## src/rtl/fifo_uart_tx.sv

```systemverilog
// UART transmitter that pops bytes from a normal-mode (non-FWFT) synchronous FIFO
// and sends them as start + 8 data (LSB first) + optional even parity + stop.
module fifo_uart_tx #(
  parameter int CLKS_PER_BIT = 8,
  parameter int PARITY_EN    = 0,
  parameter int CNT_W        = 16
) (
  input  logic             clk,
  input  logic             rst_n,
  input  logic             tx_en,
  input  logic             fifo_empty,
  input  logic             fifo_valid,
  input  logic [7:0]       fifo_data,
  output logic             fifo_rd_en,
  output logic             tx_serial,
  output logic             busy,
  output logic             done,
  output logic             err,
  output logic [CNT_W-1:0] frame_count
);

  typedef enum logic [2:0] {
    S_IDLE, S_REQ, S_WAIT, S_START, S_DATA, S_PARITY, S_STOP
  } state_t;

  localparam logic [7:0] CNT_LAST = 8'(CLKS_PER_BIT - 1);

  state_t           state_reg, state_next;
  logic [7:0]       clk_cnt_reg;
  logic [2:0]       bit_idx_reg;
  logic [7:0]       shift_reg;
  logic             parity_reg;
  logic             err_reg;
  logic [CNT_W-1:0] frame_count_reg;
  logic             cnt_last;
  logic             timed_state;

  assign cnt_last    = (clk_cnt_reg == CNT_LAST);
  assign timed_state = (state_reg == S_START) || (state_reg == S_DATA) ||
                       (state_reg == S_PARITY) || (state_reg == S_STOP);

  always_comb begin
    state_next = state_reg;
    unique case (state_reg)
      S_IDLE:   if (tx_en && !fifo_empty) state_next = S_REQ;
      S_REQ:    state_next = S_WAIT;
      S_WAIT:   state_next = fifo_valid ? S_START : S_IDLE;
      S_START:  if (cnt_last) state_next = S_DATA;
      S_DATA:   if (cnt_last && bit_idx_reg == 3'd7)
                  state_next = (PARITY_EN != 0) ? S_PARITY : S_STOP;
      S_PARITY: if (cnt_last) state_next = S_STOP;
      S_STOP:   if (cnt_last) state_next = S_IDLE;
      default:  state_next = S_IDLE;
    endcase
  end

  // Line level is a pure decode of registered state, so reset drives it high at once.
  always_comb begin
    tx_serial = 1'b1;
    unique case (state_reg)
      S_START:  tx_serial = 1'b0;
      S_DATA:   tx_serial = shift_reg[bit_idx_reg];
      S_PARITY: tx_serial = parity_reg;
      default:  tx_serial = 1'b1;
    endcase
  end

  assign fifo_rd_en  = (state_reg == S_REQ);
  assign busy        = (state_reg != S_IDLE);
  assign done        = (state_reg == S_STOP) && cnt_last;
  assign err         = err_reg;
  assign frame_count = frame_count_reg;

  always_ff @(posedge clk or negedge rst_n) begin
    if (!rst_n) begin
      state_reg       <= S_IDLE;
      clk_cnt_reg     <= 8'd0;
      bit_idx_reg     <= 3'd0;
      shift_reg       <= 8'd0;
      parity_reg      <= 1'b0;
      err_reg         <= 1'b0;
      frame_count_reg <= '0;
    end else begin
      state_reg <= state_next;

      if (timed_state && !cnt_last)
        clk_cnt_reg <= clk_cnt_reg + 8'd1;
      else
        clk_cnt_reg <= 8'd0;

      // Index wraps 7 -> 0 naturally as DATA is left.
      if (state_reg == S_DATA) begin
        if (cnt_last)
          bit_idx_reg <= bit_idx_reg + 3'd1;
      end else begin
        bit_idx_reg <= 3'd0;
      end

      if (state_reg == S_WAIT) begin
        if (fifo_valid) begin
          shift_reg  <= fifo_data;
          parity_reg <= ^fifo_data;
        end else begin
          err_reg <= 1'b1;
        end
      end

      if (done)
        frame_count_reg <= frame_count_reg + CNT_W'(1);
    end
  end

endmodule

```

## config.mk

```make
export PLATFORM = ihp-sg13g2
export DESIGN_NAME = fifo_uart_tx
export DESIGN_NICKNAME = d
export VERILOG_FILES = /design/src/rtl/fifo_uart_tx.sv
export SDC_FILE = /design/constraint.sdc
export NUM_CORES = 1
export LEC_CHECK = 0
export BUFFER_PORTS_ARGS = -buffer_cell sg13g2_buf_4
export CAP_MARGIN = 30
export CORE_MARGIN = 17
export CORE_UTILIZATION = 40
export DETAILED_ROUTE_END_ITERATION = 12
export SLEW_MARGIN = 40
export SYNTH_ARGS = -nofsm -noshare
export SYNTH_HDL_FRONTEND = slang
export SYNTH_SLANG_ARGS = --single-unit
```

## constraint.sdc

```tcl
create_clock -name clk -period 1.4 [get_ports clk]
set_input_delay 0.28 -clock clk [delete_from_list [all_inputs] [get_ports clk]]
set_output_delay 0.28 -clock clk [all_outputs]
set_load 0.05 [all_outputs]
```

==> impl_metrics.toml, run 1 <==
[worst_setup_path]
crit_type = "reg2out"
r2r-end = "frame_count[8]$_DFFE_PN0P_"
cp-start-kind = "flop"
rr_worst_depth = 5
path_max_fanout = 3
required_ns = 1.12
end_kind = "output port"
crit_arrival_ns = 1.03
crit_start = "bit_idx_reg[2]$_DFFE_PN0P_"
reg2reg_slack_ns = 0.22
worstReg2RegStart = "clk_cnt_reg[0]$_DFF_PN0_"
crit_path_end = "tx_serial"

[place]
place_area_um2 = 4119
dp_cells = 223
port_buffers = 33
post-dp-hpwl_um = 4280
place.gp.congestion = 0.4947

[power_and_ir_drop]
seqPwrFrac = 0.644
switching_power_mw = 0.5671
worst_ir_drop_vdd_uv = 5810
power.density_nw_per_um2 = 660.6
cellInternalPower_mw = 2.283
leakage_nw = 298.7
pwr-share-comb = 0.189
clkPwrFrac = 0.167
swShare = 0.1990

[grt]
grt_pass1_vias = 1448
antenna_found_initial = 0
grt_overflow = 0
grt.total_usage = 0.04992
grt_start_max_net_pins = 9
grt_pass1_wl_um = 9309

[finish]
stdcell_count = 233
nets = 248
fill_cells = 511
drive_gt1_frac = 0.2403
n_antenna_cell = 0
final_cell_mix = "buf_4, dfrbpq_1, xnor2_1"
final_area_um2 = 4315
syn_to_final_growth_pct = 16.11
final_common_cell = "buf_4"
largest_register_ffs = 16

[timing]
fmax_mhz = 761.0
rsz0062_at_grt = "yes"
period_needed_ns = 1.314
worst_pin_slew_ns = 0.2717
drv_fanout = 0
setup_viol = 0
fin_hold_ws_ns = 0.2454
slew_headroom = 0.8917
period_share = 0.9386
skew_ns = 0.004229
hold_viol_final = 0
finalMaxSlewViolations = 0

[die]
chipWidth_um = 130.4
dieArea_um2 = 17000
die_y_um = 130.4
initial_core_util = 0.4267
ios = 34
coreArea_um2 = 8709
std_cell_rows = 24
taps = 0

[clock_network]
ctsLongestPathBuffers = 2
clockRootBuffer = "buf_4"
numCtsBuffers = 9
clock_latency_ns = 0.23
path_clk_slew_ns = 0.04
cts_tree = "built"
ctsHtreeMaxLevel = 3
clock_sinks = 40

[routing]
vias_per_cell = 5.730
firstDrtPassIters = 4
drc = 0
wire_per_inst_um = 24.04
drt_wl_total_um = 5601
vias = 1335
drt-initial-drc-count = 92
ant_nets = 0

[run_status]
outcome = "complete, no violations"

[synthesis]
synth-seq-cells = 40
synth.net_count = 198
synth_area_um2 = 3716
synth_warnings = 1
ys_seq_area_frac = 0.5273
synthCells = 185
synth.avg_cell_area_um2 = 20.09
yosysUniqueCellTypes = 30

[hold_path]
whs_path_depth = 2
hold_class = "in2reg"

[flow_run]
drv_cap = 0
-- repair_timing --
item                                    in CTS  in global routing
resized for setup                            1                 13
hold endpoints to repair                     0                  0
endpoints found under the setup margin       1                  3
setup buffers                                0                  1
hold buffers                                 0                  0
pin swaps                                    0                  2
-- layout make-up --
| type | instances | area [um2] | area share |
|---|---|---|---|
| clock buffer | 9 | 130.6 | 0.03028 |
| timing repair buffer | 49 | 631.4 | 0.1463 |
| multi-input combinational | 132 | 1573 | 0.3646 |
| inverter | 3 | 16.33 | 0.003785 |
| sequential | 40 | 1963 | 0.4550 |
-- synth_stat cells (all sizes together) --
library cell | n | area, um2
nor2b | 2 | 18.14
a21oi | 4 | 36.29
mux4 | 2 | 76.20
and4 | 4 | 58.06
a22oi | 1 | 10.85
mux2 | 9 | 165.1
and2 | 6 | 54.43
nand3 | 9 | 81.65
xnor2 | 25 | 362.9
and3 | 4 | 50.80
or2 | 2 | 19.96
nand2 | 10 | 72.58
nand3b | 3 | 38.10
buf | 10 | 186.9
inv | 3 | 16.33
nor2 | 15 | 108.9
or3 | 1 | 12.70
nand4 | 9 | 97.98
nand2b | 5 | 45.36
nor3 | 4 | 43.55
dfrbpq | 40 | 1960
a21o | 2 | 25.40
xor2 | 7 | 101.6
o21ai | 8 | 72.58
-- kinds of logic (layout without fill, tap and decap cells) --
family	count (synthesis)	count (layout)	share of synthesized area
simple gates	74	74	0.1890
buf+inv	13	61	0.05469
xor+xnor	32	32	0.1250
mux	11	11	0.06494
flops	40	40	0.5273
compound gates	15	15	0.03905
-- critical path: stages, from the launching register on --
cell and delay, ns:
dfrbpq_2 0.22, mux4_1 0.23, and2_1 0.09, a21oi_2 0.06, a22oi_1 0.10, buf_8 0.12
-- power by group through the flow --
stage / registers (mW) / logic, mW / clock network [mW]
floorplan: 1.84 / 0.414 / 0
global placement: 1.85 / 0.513 / 0
detailed placement: 1.86 / 0.510 / 0
CTS: 1.84 / 0.514 / 0.499
global route: 1.85 / 0.591 / 0.544
finish: 1.84 / 0.538 / 0.476
-- stage by stage --
step                      total power [mW]  utilization   TNS (ns)  setup WS, ns
after floorplan                      2.252            -          0        0.1063
after global placement               2.368       0.4729          0        0.1693
after detailed placement             2.367       0.4729          0        0.1742
after CTS                            2.849       0.4881          0       0.01549
after global routing                 2.988       0.4954  -0.008093     -0.006308
final                                2.850       0.4954          0       0.08597
-- per-layer routing --
metal,GRT usage,vias to the layer above,routed length (um)
Metal5,0,-,0
Metal4,0,0,42
Metal3,0.08470,8,2647
Metal2,0.1191,563,2911
Metal1,-,764,-
-- worst min path at each step --
stage,start,endpoint,slack (ns)
2_1_floorplan,parity_reg$_DFFE_PN0P_,parity_reg$_DFFE_PN0P_,0.26
3_3_place_gp,frame_count[15]$_DFFE_PN0P_,frame_count[15]$_DFFE_PN0P_,0.27
3_5_place_dp,parity_reg$_DFFE_PN0P_,parity_reg$_DFFE_PN0P_,0.28
4_1_cts,fifo_data[7],shift_reg[7]$_DFFE_PN0P_,0.24
5_1_grt,fifo_data[6],shift_reg[6]$_DFFE_PN0P_,0.22
6_report,fifo_data[7],shift_reg[7]$_DFFE_PN0P_,0.25
(Power assumes the default switching activity.)
==> run 2, diff against run 1 <==
Settings changed: CTS_BUF_LIST set to sg13g2_buf_16.
==> run 2 against run 1 <==
Compared with the run above: global-route usage about the same; clock-buffer cell count did not move; power up 28%; worst hold slack improved by 0.044 ns; design area is 4.9% higher; die area is the same; wire length hardly changed; worst setup slack gained 0.0021 ns; combinational power down 5.4%; register-to-register slack lost 0.04 ns; critical path type unchanged; largest power group unchanged; highest routed layer unchanged.
==> impl_metrics.toml, run 2 (synthesized netlist as in run 1, its figures left out) <==
[finish]
largest_register_ffs = 16
nets = 247
n_antenna_cell = 0
drive_gt1_frac = 0.1983
syn_to_final_growth_pct = 21.83
final_area_um2 = 4527
final_cell_mix = "dfrbpq_1, buf_4, xnor2_1"
multi_input_area_um2 = 1553
final_common_cell = "dfrbpq_1"
stdcell_count = 232
seq_area_um2 = 1960
fill_cells = 494

[worst_setup_path]
r2r-end = "frame_count[8]$_DFFE_PN0P_"
rr_worst_depth = 5
end_kind = "output port"
crit_path_end = "tx_serial"
crit_type = "reg2out"
cp-start-kind = "flop"
path_max_fanout = 5
crit_start = "bit_idx_reg[2]$_DFFE_PN0P_"
crit_chain = "mux4_1, and2_1, a21oi_1, a22oi_1, buf_4"
cp_slowest_stage_delay_ns = 0.26
worstReg2RegStart = "clk_cnt_reg[0]$_DFF_PN0_"
crit_arrival_ns = 1.03
reg2reg_slack_ns = 0.18
required_ns = 1.12
critPathSlowestCell = "mux4_1"

[place]
place_area_um2 = 4119
post-dp-hpwl_um = 4280
place.gp.congestion = 0.4947
port_buffers = 33
pre_cts_ws_ns = 0.1742
dp_cells = 223

[power_and_ir_drop]
worst_ir_drop_vdd_uv = 6593
seqPwrFrac = 0.507
total_power_mw = 3.635
swShare = 0.1845
clkPwrFrac = 0.353
cellInternalPower_mw = 2.964
switching_power_mw = 0.6705
power.density_nw_per_um2 = 802.9
leakage_nw = 292.7
pwr-share-comb = 0.140

[die]
taps = 0
die_y_um = 130.4
chipWidth_um = 130.4
initial_core_util = 0.4267
dieArea_um2 = 17000
coreArea_um2 = 8709
std_cell_rows = 24
ios = 34

[routing]
vias = 1333
vias_per_cell = 5.746
drc = 0
wire_per_inst_um = 24.16
ant_nets = 0
firstDrtPassIters = 4
drt_wl_total_um = 5606
drt-initial-drc-count = 78

[timing]
slew_headroom = 0.8898
period_needed_ns = 1.312
setup_ws_ns = 0.08803
fmax_mhz = 762.2
period_share = 0.9371
finalMaxSlewViolations = 0
skew_ns = 0.002978
worst_pin_slew_ns = 0.2764
drv_fanout = 0
hold_viol_final = 0
rsz0062_at_grt = "no"
setup_viol = 0
tns_ns = 0

[flow_run]
drv_cap = 0

[grt]
antenna_found_initial = 0
grtUsagemetal2 = 0.1199
top_usage_layer = "Metal2"
grt_pass1_vias = 1448
groute.layer.metal3.usage = 0.08367
grt_overflow = 0
grt.total_usage = 0.04980
grt_start_max_net_pins = 9
use_metal4 = 0
grt_pass1_wl_um = 9360

[clock_network]
clockRootBuffer = "buf_16"
cts_hold_buf = 0
clock_latency_ns = 0.16
numCtsBuffers = 9
path_clk_slew_ns = 0.02
cts_tree = "built"
ctsHtreeMaxLevel = 3
ctsLongestPathBuffers = 2
cts_setup_buffers = 0
clock_sinks = 40
cts-resized-gates = 0

[run_status]
outcome = "complete, no violations"

[hold_path]
whs_path_depth = 2
hold_class = "reg2reg"
run 2: cell types whose count changed in the layout (fill, tap and decap cells not counted), sizes merged:
cell  delta
buf      -1
run 2: worst min path at each step:
stage | start | end | slack (ns)
final | parity_reg$_DFFE_PN0P_ | parity_reg$_DFFE_PN0P_ | 0.29
after floorplan | parity_reg$_DFFE_PN0P_ | parity_reg$_DFFE_PN0P_ | 0.26
after global routing | fifo_data[6] | shift_reg[6]$_DFFE_PN0P_ | 0.31
after detailed placement | parity_reg$_DFFE_PN0P_ | parity_reg$_DFFE_PN0P_ | 0.28
after global placement | frame_count[15]$_DFFE_PN0P_ | frame_count[15]$_DFFE_PN0P_ | 0.27
after CTS | parity_reg$_DFFE_PN0P_ | parity_reg$_DFFE_PN0P_ | 0.29
run 2: stage by stage:
| stage | utilization | hold slack [ns] |
|---|---|---|
| 4_1_cts | 0.5198 | 0.2892 |
| 3_3_place_gp | 0.4729 | 0.2718 |
| 2_1_floorplan | - | 0.2640 |
| 6_report | 0.5198 | 0.2890 |
| 5_1_grt | 0.5198 | 0.3084 |
| 3_5_place_dp | 0.4729 | 0.2825 |
run 2: cell type report:
| type | instances | area share |
|---|---|---|
| clock buffers | 9 | 0.09018 |
| repair buffers | 48 | 0.1303 |
| multi-input cells | 132 | 0.3431 |
| inverters | 3 | 0.003607 |
| flip-flops and latches | 40 | 0.4329 |
run 2: critical path: cells and delay by family, from the launching register on:
| kind | cells | cell delay (ns) |
|---|---|---|
| AO/OA/AOI/OAI | 2 | 0.15 |
| AND/OR/NAND/NOR | 1 | 0.08 |
| buffers and inverters | 1 | 0.13 |
| multiplexers | 1 | 0.26 |
| flip-flops | 1 | 0.25 |
run 2: power by group through the flow:
| stage | Combinational (mW) | Clock, mW | Sequential [mW] |
|---|---|---|---|
| 2_1_floorplan | 0.414 | 0 | 1.84 |
| 3_3_place_gp | 0.513 | 0 | 1.85 |
| 3_5_place_dp | 0.510 | 0 | 1.86 |
| 4_1_cts | 0.514 | 1.31 | 1.84 |
| 5_1_grt | 0.561 | 1.36 | 1.86 |
| 6_report | 0.509 | 1.28 | 1.84 |
run 2: metal layers:
metal	vias to the layer above	routed length (um)
Metal3	8	2649
Metal1	763	-
Metal2	562	2928
Metal5	-	0
Metal4	0	29
==> run 3, diff against run 2 <==
Clock period 1.4 ns to 1.3 ns, I/O delays scaled along.
==> run 3 against run 2 <==
Compared with the run above: core utilization rose by 0.71 points; die area did not move; design area rose by 1.4%; critical path depth fell by 1; power rose by 8.1%.
==> impl_metrics.toml, run 3 (synthesized netlist as in run 1, its figures left out) <==
[finish]
finish.utilization = 0.5269
largest_register_ffs = 16
final_cell_mix = "dfrbpq_1, buf_4, xnor2_1"
stdcell_count = 234
nets = 249
drive_gt1_frac = 0.2308
syn_to_final_growth_pct = 23.49
n_antenna_cell = 0
final_common_cell = "dfrbpq_1"

[power_and_ir_drop]
worst_ir_drop_vdd_uv = 6942
leakage_nw = 295.0
power.density_nw_per_um2 = 856.6
total_power_mw = 3.931

[worst_setup_path]
end_kind = "output port"
cp-start-kind = "flop"
rr_worst_depth = 5
crit_type = "reg2out"
path_max_fanout = 6
reg2reg_slack_ns = 0.15
crit_arrival_ns = 0.95
r2r-end = "frame_count[8]$_DFFE_PN0P_"
required_ns = 1.04
worstReg2RegStart = "clk_cnt_reg[3]$_DFF_PN0_"

[routing]
drt-initial-drc-count = 71
firstDrtPassIters = 4
ant_nets = 0
wire_per_inst_um = 23.32
drc = 0
vias_per_cell = 5.880
vias = 1376
drt_wl_total_um = 5456

[timing]
rsz0062_at_grt = "yes"
period_share = 0.9298
hold_viol_final = 0
slew_headroom = 0.8938
drv_fanout = 0
worst_pin_slew_ns = 0.2664
period_needed_ns = 1.209
skew_ns = 0.002159
setup_viol = 0
finalMaxSlewViolations = 0
fmax_mhz = 827.3
setup_ws_ns = 0.09127
tns_ns = 0

[grt]
grt_pass1_wl_um = 9309
grt_overflow = 0
antenna_found_initial = 0
grt_pass1_vias = 1529
grt_start_max_net_pins = 9
grt.total_usage = 0.04915

[die]
std_cell_rows = 24
chipWidth_um = 130.4
taps = 0
dieArea_um2 = 17000
ios = 34
die_y_um = 130.4
initial_core_util = 0.4267
coreArea_um2 = 8709

[clock_network]
ctsHtreeMaxLevel = 3
clockRootBuffer = "buf_16"
clock_sinks = 40
clock_latency_ns = 0.16
cts_tree = "built"
ctsLongestPathBuffers = 2
numCtsBuffers = 9
path_clk_slew_ns = 0.02

[place]
post-dp-hpwl_um = 4280
port_buffers = 33
place.gp.congestion = 0.4950
pre_cts_ws_ns = 0.1577
dp_cells = 225

[hold_path]
whs_path_depth = 1
min-delay-start = "frame_count[15]$_DFFE_PN0P_"
min_to = "frame_count[15]$_DFFE_PN0P_"
hold_class = "reg2reg"

[run_status]
outcome = "complete, no violations"

[flow_run]
drv_cap = 0
[run 3: cell types whose count changed in the layout (fill, tap and decap cells not counted), sizes merged]
cell / change
buf: +2
[run 3: where the power goes]
| group | internal, mW | total, mW | switching, mW |
|---|---|---|---|
| Sequential | 1.92 | 1.99 | 0.0708 |
| Combinational | 0.289 | 0.555 | 0.266 |
| Clock | 1.00 | 1.39 | 0.384 |
[run 3: worst max-delay path by stage]
stage,startpoint,endpoint,slack [ns],depth (start not counted)
final,clk_cnt_reg[3]$_DFF_PN0_,done,0.09,4
after global routing,clk_cnt_reg[0]$_DFF_PN0_,done,-0.002,4
after CTS,bit_idx_reg[2]$_DFFE_PN0P_,tx_serial,0.01,5
after detailed placement,clk_cnt_reg[3]$_DFF_PN0_,frame_count[8]$_DFFE_PN0P_,0.16,5
after global placement,state_reg[2]$_DFFE_PN0P_,state_reg[2]$_DFFE_PN0P_,0.16,5
after floorplan,clk_cnt_reg[0]$_DFF_PN0_,frame_count[0]$_DFFE_PN0P_,0.006,5
[run 3: final cells by class]
type | count | area (um2)
fill | 468 | 4121
sequential | 40 | 1961
multi-input combinational | 132 | 1560
timing repair buffer | 50 | 642.3
clock buffer | 9 | 408.2
inverter | 3 | 16.33
[run 3: routing by layer]
layer,share of wire,vias to the layer above,GRT usage,wire [um]
Metal1,-,767,-,-
Metal2,0.51,597,0.1213,2802
Metal3,0.48,12,0.08040,2594
Metal4,0.011,0,0,59
Metal5,0,-,0,0
[run 3: stage by stage]
step	instance area (um2)	hold slack, ns
3_5_place_dp	4168	0.2767
5_1_grt	4589	0.2891
4_1_cts	4576	0.2825
6_report	4589	0.2773
2_1_floorplan	3716	0.2640
3_3_place_gp	4168	0.2716
[run 3: critical path: stages, from the launching register on]
cell      delay [ns]
dfrbpq_1        0.22
nor3_1          0.15
nand3_1         0.15
nor2_2          0.12
buf_4           0.16
[run 3: repair_timing]
item	CTS	global route
setup buffers	0	0
hold endpoints to repair	0	0
hold buffers	0	0
endpoints found under the setup margin	0	3
gates resized for setup	0	5
